===== config.mk =====
export PLATFORM = asap7
export DESIGN_NAME = uart_baud_gen
export DESIGN_NICKNAME = d
export VERILOG_FILES = /design/src/rtl/uart_baud_gen.sv
export SDC_FILE = /design/constraint.sdc
export NUM_CORES = 1
export LEC_CHECK = 0
export ABC_AREA = 1
export BUFFER_PORTS_ARGS = -buffer_cell BUFx2_ASAP7_75t_R
export CORE_ASPECT_RATIO = 0.6
export CORE_UTILIZATION = 50
export CORNER = BC
export CTS_BUF_LIST = BUFx8_ASAP7_75t_R
export CTS_CLUSTER_DIAMETER = 10
export DETAILED_ROUTE_END_ITERATION = 12
export HOLD_SLACK_MARGIN = 15.0
export PLACE_DENSITY = 0.73
export RECOVER_POWER = 25
export SLEW_MARGIN = 20
export SYNTH_ARGS = -nofsm -noshare
export SYNTH_HDL_FRONTEND = slang
export SYNTH_SLANG_ARGS = --single-unit

===== constraint.sdc =====
# times in ps, capacitances in fF
create_clock -name clk -period 280 [get_ports clk]
set_input_delay 42 -clock clk [delete_from_list [all_inputs] [get_ports clk]]
set_output_delay 42 -clock clk [all_outputs]
set_load 1 [all_outputs]

===== src/rtl/uart_baud_gen.sv =====
// Programmable UART baud/oversample tick generator with runtime divisor, phase re-sync and legacy m_clk.
// Define UART_BAUD_FRAC_EN to add the fractional divisor (frac_in port, frac_q register).
module uart_baud_gen #(
  parameter int unsigned DIV_W       = 16,
  parameter int unsigned OVERSAMPLE  = 16,
  parameter int unsigned DEFAULT_DIV = 318,
  parameter int unsigned FRAC_W      = 4
) (
  input  logic             clk,
  input  logic             reset,
  input  logic             en,
  input  logic             div_wr,
  input  logic [DIV_W-1:0] div_in,
`ifdef UART_BAUD_FRAC_EN
  input  logic [FRAC_W-1:0] frac_in,
`endif
  input  logic             sync_clr,
  output logic [DIV_W-1:0] div_q,
  output logic             os_tick,
  output logic             bit_tick,
  output logic             m_clk
);

  localparam int unsigned OS_W = $clog2(OVERSAMPLE);

  if (OVERSAMPLE < 2 || FRAC_W < 1) begin : g_param_check
    $error("uart_baud_gen: OVERSAMPLE must be >= 2 and FRAC_W >= 1");
  end

  logic [DIV_W-1:0] cnt;
  logic [DIV_W-1:0] pend_div;
  logic [DIV_W-1:0] next_div;
  logic [OS_W-1:0]  os_cnt;
  logic             pend;
  logic             stretch;
  logic             wrap;
  logic             apply;
  logic [DIV_W:0]   limit;

  // A write in the same cycle as the apply point takes effect at that point.
  assign next_div = div_wr ? div_in : pend_div;
  assign apply    = (pend | div_wr) & (wrap | sync_clr | ~en);
  // >= rather than == keeps the counter bounded if the divisor shrinks while frozen.
  assign limit    = {1'b0, div_q} + {{DIV_W{1'b0}}, stretch};
  assign wrap     = en & ~sync_clr & ({1'b0, cnt} >= limit);

  always_ff @(posedge clk) begin
    if (reset) begin
      cnt      <= '0;
      os_cnt   <= '0;
      div_q    <= DIV_W'(DEFAULT_DIV);
      pend_div <= '0;
      pend     <= 1'b0;
      os_tick  <= 1'b0;
      bit_tick <= 1'b0;
      m_clk    <= 1'b0;
    end else begin
      os_tick  <= wrap;
      bit_tick <= wrap & (os_cnt == OS_W'(OVERSAMPLE - 1));

      if (div_wr) pend_div <= div_in;
      if (apply) begin
        div_q <= next_div;
        pend  <= 1'b0;
      end else if (div_wr) begin
        pend  <= 1'b1;
      end

      if (sync_clr) begin
        cnt    <= '0;
        os_cnt <= '0;
      end else if (wrap) begin
        cnt    <= '0;
        m_clk  <= ~m_clk;
        os_cnt <= (os_cnt == OS_W'(OVERSAMPLE - 1)) ? '0 : os_cnt + OS_W'(1);
      end else if (en) begin
        cnt    <= cnt + DIV_W'(1);
      end
    end
  end

`ifdef UART_BAUD_FRAC_EN
  logic [FRAC_W-1:0] frac_q;
  logic [FRAC_W-1:0] pend_frac;
  logic [FRAC_W-1:0] frac_acc;
  logic [FRAC_W:0]   frac_sum;

  assign frac_sum = {1'b0, frac_acc} + {1'b0, frac_q};

  // Carry out of the accumulator lengthens the following period by one clock.
  always_ff @(posedge clk) begin
    if (reset) begin
      frac_q    <= '0;
      pend_frac <= '0;
      frac_acc  <= '0;
      stretch   <= 1'b0;
    end else begin
      if (div_wr) pend_frac <= frac_in;
      if (apply)  frac_q    <= div_wr ? frac_in : pend_frac;
      if (sync_clr) begin
        frac_acc <= '0;
        stretch  <= 1'b0;
      end else if (wrap) begin
        frac_acc <= frac_sum[FRAC_W-1:0];
        stretch  <= frac_sum[FRAC_W];
      end
    end
  end
`else
  assign stretch = 1'b0;
`endif

endmodule


==> impl_metrics.yaml, run 1 <==
cts:
  htreeDepth: 2
  clk_pin_slew_ps: 16
  cts-resized-gates: 0
  clock-sinks: 56
  clk_latency_ps: 39
  cts.hold.buffers_added: 0
  cts_inserted_buffers: 5
  cts_tree: "done"
  root_buffer: "BUFx8"
  cts_setup_buffers: 0
  clockBufferDepth: 2
sta:
  slew_headroom_pct: 71.6
  period_share_pct: 81.5
  finalSetupViolCount: 0
  rsz0062_at_grt: "false"
  hold_viol_final: 0
  finalCriticalPeriod_ps: 228
  tightest_slew_ps: 90.8
  clock.fmax_ghz: 4.38
  tns_ps: 0
  slew_viol_final: 0
  skew_ps: 2.50
detailed_routing:
  wl_m4_um: 57
  first_pass_iters: 5
  wl_m3_um: 339
  drtIter0Drc: 46
  num_vias: 3101
  route.detailed.drc: 0
  viasPerCell: 6.21
  final_antenna_net_count: 0
  m2_length_um: 390
  wl_per_cell_um: 1.62
  finalWirelength_um: 807
worst_setup_path:
  cp-start-kind: "flop"
  cp.required_ps: 310
  reg2reg_depth: 12
  r2r-end: "div_q[4]"
  reg2reg_from: "cnt[9]"
  r2r_slack_ps: 52
  startpoint: "cnt[9]"
  crit_fanout: 17
  critPathArrivalTime_ps: 259
  crit_type: "flop to flop"
  end_kind: "flop"
run:
  maxCapViolCount: 0
global_route:
  first_global_vias: 2819
  grt_max_degree: 27
  grtUsageTotal_pct: 7.07
  grt_pass1_wl_um: 1330
  gr-total-overflow: 0
logic_synthesis:
  synth_cell_types: 27
  avgSynthCellArea_um2: 0.123
  yosysSeqAreaShare_pct: 32.8
  synth_comb_area_leader: "simple AND/OR/NAND/NOR gates"
  synth_compound_area_share_pct: 16.2
  yosys_warnings: 1
  syn_nets: 427
  synthXorXnorAreaFrac_pct: 10.6
  syn_area_um2: 49.8
  postSynthCellCount: 406
  synth-seq-cells: 56
  synthAdderAreaFrac_pct: 0
  synth-simple-area-share_pct: 32.7
power:
  switchingPower_mw: 0.204
  p_int_mw: 0.463
  power_density_nw_per_um2: 12200
  power_leakage_nw: 34.5
  p_seq_share_pct: 49.9
  pwr-share-clk_pct: 29.9
  peakVddDrop_mv: 4.08
  comb_power_share_pct: 20.2
  netSwitchingFraction_pct: 30.6
placed_design:
  place_area_um2: 53.5
  gp_congestion: 0.562
  io_buffer_count: 39
  hpwl_um: 646
floorplan:
  rows: 28
  core_um2: 97.2
  die_x_um: 14.9
  die_h_um: 9.73
  dieArea_um2: 145
  start_util_pct: 51.3
  ios: 40
outcome:
  outcome: "completed"
layout:
  final_nets: 463
  area_delta_synth_final_pct: 9.80
  final_common_cell: "NOR2x1"
  drive_above_1_share_pct: 28.2
  layout_common_cells: "NOR2x1 (94), DFFHQNx1 (56), NAND2x1 (50)"
  stdcell_area_um2: 54.7
  diodes: 0
  fillers: 506
worst_hold_path:
  hold_start: "reset"
  whs_path_depth: 2
  holdCritPathClass: "input pin to flop"
  min_to: "m_clk"
[metrics by stage]
step           hold slack (ps)  total power [mW]  util [%]  worst slack [ps]  cells
2_1_floorplan             44.2             0.455         -              52.0    406
4_1_cts                   23.0             0.670      56.4              51.9    499
5_1_grt                   21.8             0.683      56.3              40.6    499
3_5_place_dp              45.8             0.479      55.0              49.0    491
3_3_place_gp              45.0             0.478      55.0              49.8    491
6_report                  23.2             0.667      56.3              51.7    499
[synth_stat cells (all sizes together)]
library cell | number | area [um2]
XOR2 | 25 | 4.02
AND2 | 17 | 1.49
DFFHQN | 56 | 16.3
OA21 | 1 | 0.102
AND3 | 2 | 0.175
INV | 48 | 2.33
AND4 | 1 | 0.102
NOR3 | 1 | 0.160
OR3 | 1 | 0.0875
AO21 | 22 | 1.92
XNOR2 | 8 | 1.28
BUF | 16 | 1.49
OAI21 | 27 | 3.15
NAND3 | 3 | 0.481
NAND2 | 55 | 5.10
NOR2 | 96 | 8.51
AOI21 | 25 | 2.92
OR2 | 2 | 0.175
[critical path: stages, from the launching register on]
cell and delay (ps):
DFFHQNx1 55, INVx2 14, NAND2x1 12, NAND2x1 11, NOR2x1 10, NAND2x1 13
NOR2x2 13, INVx2 7, OAI21x1 15, OAI21x1 12, BUFx3 32, NAND2x1 12
NAND2x1 11
[worst max-delay path by stage]
stage	end	cells past startpoint
2_1_floorplan	pend	11
3_3_place_gp	pend	11
3_5_place_dp	pend	11
4_1_cts	div_q[15]	12
5_1_grt	div_q[4]	12
6_report	div_q[4]	12
[per-layer routing]
metal	vias to the layer above	share of wire, %	GRT usage [%]
M7	-	0	0
M6	0	0	0
M5	0	2.5	1.72
M4	30	7.1	2.59
M3	110	42	12.0
M2	1653	48	18.3
M1	1308	-	-
[power groups by stage]
| stage | registers (mW) | logic, mW | clock network (mW) |
|---|---|---|---|
| after detailed placement | 0.343 | 0.136 | 0 |
| after floorplan | 0.340 | 0.115 | 0 |
| final | 0.333 | 0.135 | 0.199 |
| after CTS | 0.333 | 0.136 | 0.200 |
| after global routing | 0.333 | 0.141 | 0.209 |
| after global placement | 0.343 | 0.135 | 0 |
[logic make-up (layout without fill, tap and decap cells)]
family / count (synthesis) / count (layout)
XOR/XNOR: 33 / 33
AO/OA/AOI/OAI: 75 / 75
buffers and inverters: 64 / 101
flip-flops: 56 / 56
AND/OR/NAND/NOR: 178 / 178
[flip-flops by register name, indices dropped and copies added, names as in the netlist]
register  flops
div_q        16
bit_tick      1
m_clk         1
cnt          16
os_cnt        4
pend_div     16
pend          1
os_tick       1
[cell type report]
class | count | area, um2 | share of cell area [%]
Tap cell | 56 | 1.63 | 2.98
Timing Repair Buffer | 45 | 3.40 | 6.21
Multi-Input combinational cell | 286 | 29.7 | 54.3
Clock inverter | 3 | 0.467 | 0.853
Clock buffer | 5 | 0.875 | 1.60
Inverter | 48 | 2.33 | 4.26
Sequential cell | 56 | 16.3 | 29.8
Note: power is estimated with default switching activity, not from simulation.
==> run 2, diff against run 1 <==
Settings changed: PLACE_DENSITY 0.73 to 0.76.
Clock period 280 ps to 185 ps, I/O delays scaled along.
==> run 2 against run 1 <==
Hold slack worse by 5.4 ps. Via count up 13%. The flow now finishes with violations (negative setup slack). Combinational power up 93%. Largest power group unchanged. Wire length up 13%. Die area unchanged. Design area up 16%. Worst setup slack worse by 69 ps. Power up 60%.
==> impl_metrics.yaml, run 2 (synthesized netlist as in run 1, its figures left out) <==
outcome:
  outcome: "finished, violations left"
  violations: "negative setup slack"
worst_setup_path:
  crit_fanout: 9
  critPathMaxStageDelay_ps: 50
  startpoint: "cnt[11]"
  crit_type: "flop to flop"
  r2r-end: "div_q[1]"
  reg2reg_from: "cnt[11]"
  cp-start-kind: "flop"
  reg2reg_depth: 10
  critPathArrivalTime_ps: 232
  endpoint: "div_q[1]"
  cp.required_ps: 215
  crit_top_cell: "NAND2x1"
  end_kind: "flop"
  slowest_stage: "DFFHQNx2"
  r2r_slack_ps: -17
  path_cells: "XOR2x2 > NOR2x1 > NAND2x1 > NOR2x2 > INVx2 > OAI21x1 > OAI21x1 > BUFx6f > NAND2x1 > NAND2x1"
cts:
  cts_inserted_buffers: 5
  htreeDepth: 2
  clk_pin_slew_ps: 16
  clockBufferDepth: 2
  clk_latency_ps: 39
  cts_tree: "done"
  root_buffer: "BUFx8"
  clock-sinks: 56
global_route:
  grt_pass1_wl_um: 1530
  first_global_vias: 3320
  gr-total-overflow: 0
  grt_max_degree: 17
  grtUsageTotal_pct: 8.04
floorplan:
  rows: 28
  die_x_um: 14.9
  die_h_um: 9.73
  start_util_pct: 51.3
  dieArea_um2: 145
  core_um2: 97.2
  ios: 40
placed_design:
  io_buffer_count: 39
  place_area_um2: 61.1
  hpwl_um: 745
  gp_congestion: 0.550
sta:
  slew_viol_final: 0
  period_share_pct: 109
  tightest_slew_ps: 46.8
  hold_viol_final: 0
  finalSetupViolCount: 38
  clock.fmax_ghz: 4.95
  rsz0062_at_grt: "true"
  slew_headroom_pct: 85.4
  tns_ps: -515
  setup_ws_ps: -17.1
  skew_ps: 2.68
  finalCriticalPeriod_ps: 202
power:
  power_density_nw_per_um2: 16800
  power_leakage_nw: 45.6
  p_total_mw: 1.07
  peakVddDrop_mv: 5.81
layout:
  final_common_cell: "NOR2x1"
  reg_top3: "cnt x16, div_q x16, pend_div x16"
  final_nets: 546
  stdcell_area_um2: 63.6
  layout_common_cells: "NOR2x1 (78), BUFx3 (76), DFFHQNx1 (50)"
  drive_above_1_share_pct: 44.7
  area_delta_synth_final_pct: 27.6
  diodes: 0
detailed_routing:
  final_antenna_net_count: 0
  route.detailed.drc: 0
  num_vias: 3510
  first_pass_iters: 3
  wl_per_cell_um: 1.56
  drtIter0Drc: 47
  viasPerCell: 6.03
  finalWirelength_um: 910
run:
  maxCapViolCount: 0
worst_hold_path:
  holdCritPathClass: "input pin to flop"
==> run 2: cell types whose count changed in the layout (fill, tap and decap cells not counted), sizes merged <==
| cell | previous run | this run |
|---|---|---|
| BUF | 50 | 134 |
| CKINVDC | 1 | 0 |
==> run 2: per-layer routing <==
| layer | vias up | share of wire [%] | wire length [um] | track usage, % |
|---|---|---|---|---|
| M1 | 1472 | - | - | - |
| M3 | 157 | 46 | 415 | 14.9 |
| M7 | - | 0 | 0 | 0 |
| M6 | 0 | 0 | 0 | 0 |
| M5 | 0 | 2.2 | 20 | 1.74 |
| M2 | 1852 | 43 | 395 | 20.3 |
| M4 | 29 | 8.7 | 79 | 2.10 |
==> run 2: critical path, delay by kind of cell, from the launching register on <==
kind,cells,cell delay [ps]
AO/OA/AOI/OAI,2,27
buffers and inverters,2,27
flip-flops,1,50
AND/OR/NAND/NOR,5,59
XOR/XNOR,1,29
==> run 2: how the worst min path moves through the flow <==
| stage | from | to | slack, ps | cells after the start |
|---|---|---|---|---|
| 2_1_floorplan | en | cnt[0] | 41 | 2 |
| 3_3_place_gp | reset | m_clk | 42 | 2 |
| 3_5_place_dp | reset | m_clk | 42 | 2 |
| 4_1_cts | div_in[5] | div_q[5] | 18 | 4 |
| 5_1_grt | div_in[8] | div_q[8] | 18 | 4 |
| 6_report | div_in[8] | div_q[8] | 18 | 4 |
==> run 2: timing repair <==
item / 4_1_cts / 5_1_grt
endpoints found under the setup margin: 38 / 40
hold endpoints to repair: 1 / 0
setup buffers: 1 / 3
resized for setup: 8 / 11
pin swaps: 16 / 7
gates cloned: 1 / 0
hold buffers: 2 / 0
==> run 2: report_power, final <==
group / total (mW) / switching [mW] / internal (mW)
Clock: 0.305 / 0.153 / 0.152
Combinational: 0.261 / 0.138 / 0.123
Sequential: 0.501 / 0.0196 / 0.481
Total: 1.07 / 0.311 / 0.756
==> run 2: through the flow <==
step | utilization, % | hold slack (ps) | worst slack, ps | cells
3_5_place_dp | 62.9 | 42.2 | -24.4 | 567
2_1_floorplan | - | 40.7 | -42.3 | 406
6_report | 65.5 | 17.7 | -17.1 | 582
4_1_cts | 64.6 | 17.9 | -18.8 | 579
3_3_place_gp | 62.9 | 42.1 | -20.3 | 567
5_1_grt | 65.5 | 18.2 | -25.6 | 582
==> run 2: final cells by class <==
cell class                      count  area, um2
Inverter                           48       2.38
Timing Repair Buffer              128       11.2
Fill cell                         506       33.6
Sequential cell                    56       16.4
Tap cell                           56       1.63
Clock buffer                        6       1.05
Clock inverter                      2      0.131
Multi-Input combinational cell    286       30.8
==> run 3, diff against run 2 <==
Settings changed: ABC_AREA 1 to 0, PLACE_DENSITY 0.76 to 0.77.
==> run 3 against run 2 <==
The run still ends with negative setup slack unresolved. Combinational power down 18%. Register-to-register slack worse by 17 ps. Design area decreased by 15%. Clock power down 6%. Wire length is 14% lower. Count of clock-buffer cells in the layout fell by 1. First-iteration DRC count up 81%. Largest power group unchanged. Power shrank 6.2%. Critical path depth decreased by 2. Worst setup slack worse by 17 ps.
==> impl_metrics.yaml, run 3 <==
outcome:
  outcome: "finished, violations left"
  violations: "negative setup slack"
detailed_routing:
  wl_per_cell_um: 1.64
  drtIter0Drc: 85
  final_antenna_net_count: 0
  num_vias: 3200
  viasPerCell: 6.71
  route.detailed.drc: 0
  first_pass_iters: 4
  finalWirelength_um: 784
worst_setup_path:
  cp-start-kind: "flop"
  cp.required_ps: 216
  crit_type: "flop to flop"
  end_kind: "flop"
  critPathArrivalTime_ps: 250
  crit_fanout: 6
layout:
  final_common_cell: "BUFx3"
  drive_above_1_share_pct: 52.0
  reg_top3: "cnt x16, div_q x16, pend_div x16"
  stdcell_area_um2: 53.8
  diodes: 0
  area_delta_synth_final_pct: 29.9
  final_nets: 447
  layout_common_cells: "BUFx3 (61), DFFHQNx1 (54), BUFx2 (54)"
logic_synthesis:
  syn_nets: 331
  synthArstFlopShare_pct: 0
  synth_top_area_share_pct: 39.4
  synth-seq-cells: 56
  synth_cell_types: 39
  synth_top_flop_cell: "DFFHQNx1"
  netlist.top_cell.by_area: "DFFHQNx1"
  yosys_warnings: 1
  synth_comb_area_leader: "simple AND/OR/NAND/NOR gates"
  ys_top_cells_by_count: "DFFHQNx1 (56), NAND2x1 (35), INVx1 (30)"
  synth-simple-area-share_pct: 25.5
  synth_compound_area_share_pct: 23.7
  avgSynthCellArea_um2: 0.134
  synthTopCellsByArea: "DFFHQNx1 (39%), NAND2x1 (7.4%), AO221x1 (6.0%), OA21x2 (5.4%), NOR2x1 (4.0%)"
  synthMostInstantiatedCell: "DFFHQNx1"
  syn_area_um2: 41.4
  postSynthCellCount: 310
  synthXorXnorAreaFrac_pct: 4.68
  synthAdderAreaFrac_pct: 0
  yosysSeqAreaShare_pct: 39.4
power:
  power_density_nw_per_um2: 18600
  peakVddDrop_mv: 6.16
  power_leakage_nw: 37.5
  p_total_mw: 1.00
global_route:
  first_global_vias: 2907
  grt_max_degree: 24
  grtUsageTotal_pct: 7.98
  gr-total-overflow: 0
  grt_pass1_wl_um: 1300
floorplan:
  rows: 25
  core_um2: 79.1
  die_x_um: 13.8
  start_util_pct: 52.4
  ios: 40
  die_h_um: 9.05
  dieArea_um2: 124
sta:
  hold_viol_final: 0
  finalSetupViolCount: 40
  tns_ps: -1126
  period_share_pct: 119
  setup_ws_ps: -34.5
  slew_headroom_pct: 80.3
  whs_ps: 15.1
  finalCriticalPeriod_ps: 219
  tightest_slew_ps: 63.1
  rsz0062_at_grt: "true"
  skew_ps: 2.98
  clock.fmax_ghz: 4.56
  slew_viol_final: 0
cts:
  clock-sinks: 56
  clockBufferDepth: 2
  cts_tree: "done"
  clk_pin_slew_ps: 16
  clk_latency_ps: 39
  htreeDepth: 2
  cts_inserted_buffers: 5
  root_buffer: "BUFx8"
placed_design:
  place_area_um2: 50.8
  gp_congestion: 0.557
  hpwl_um: 595
  io_buffer_count: 39
run:
  maxCapViolCount: 0
worst_hold_path:
  holdCritPathClass: "input pin to flop"
run 3: cell count changes in the layout (fill, tap and decap cells not counted), sizes merged, moves of 10 or more:
cell / before / now
NOR2: 96 / 19
AOI21: 25 / 1
OAI21: 27 / 3
XOR2: 25 / 1
OA21: 1 / 23
NAND2: 55 / 35
AO221: 0 / 17
AND3: 2 / 18
INV: 50 / 36
AO21: 22 / 9
OA211: 0 / 13
OR2: 2 / 12
run 3: power breakdown:
part | total, mW | leakage [nW] | internal (mW) | switching [mW]
clock | 0.286 | 0.908 | 0.131 | 0.155
sequential | 0.501 | 8.99 | 0.484 | 0.0170
combinational | 0.214 | 27.6 | 0.125 | 0.0889
run 3: critical path: stages, from the launching register on:
cell and delay [ps]:
DFFHQNx1 45, XNOR2x2 25, AND5x2 31, AND5x2 25, AOI221x1 16, BUFx6f 19
AOI21x1 12, BUFx3 19, OA21x2 17
run 3: layout make-up:
class                   count  area (um2)
clock buffers               5       0.875
clock inverters             3       0.219
well taps                  50        1.46
multi-input cells         205        22.7
flip-flops and latches     56        16.4
inverters                  33        1.52
fillers                   392        25.3
repair buffers            125        10.7
run 3: layer usage:
layer | wire length (um) | vias to the layer above | track usage (%)
M3 | 330 | 179 | 14.0
M2 | 367 | 1688 | 20.8
M1 | - | 1310 | -
M7 | 0 | - | 0
M6 | 0 | 0 | 0
M5 | 17 | 0 | 1.42
M4 | 68 | 23 | 2.45
run 3: timing repair:
item	in CTS	in global routing
endpoints found under the hold margin	13	1
hold buffers	13	1
setup buffers	4	1
cloned	2	0
gates resized for setup	7	2
endpoints found under the setup margin	40	40
pin swaps	26	15
run 3: worst paths after layout:
kind,from,endpoint,slack [ps],cells past startpoint
max,cnt[15],div_q[2],-34,8
min,div_in[4],pend_div[4],15,3
max reg2reg,cnt[15],div_q[2],-34,8
min reg2reg,pend_div[8],pend_div[8],47,2
run 3: through the flow:
stage                     setup slack, ps  cells  utilization [%]
after floorplan                     -53.6    310                -
after global placement              -45.4    448             64.3
after detailed placement            -45.5    448             64.3
after CTS                           -34.1    475             67.8
after global routing                -37.3    477             68.1
final                               -34.5    477             68.1
run 3: kinds of logic (layout without fill, tap and decap cells):
| family | count (synthesis) | after routing |
|---|---|---|
| XOR/XNOR | 12 | 12 |
| buffers and inverters | 50 | 166 |
| flip-flops | 56 | 56 |
| AND/OR/NAND/NOR | 114 | 114 |
| AO/OA/AOI/OAI | 78 | 79 |
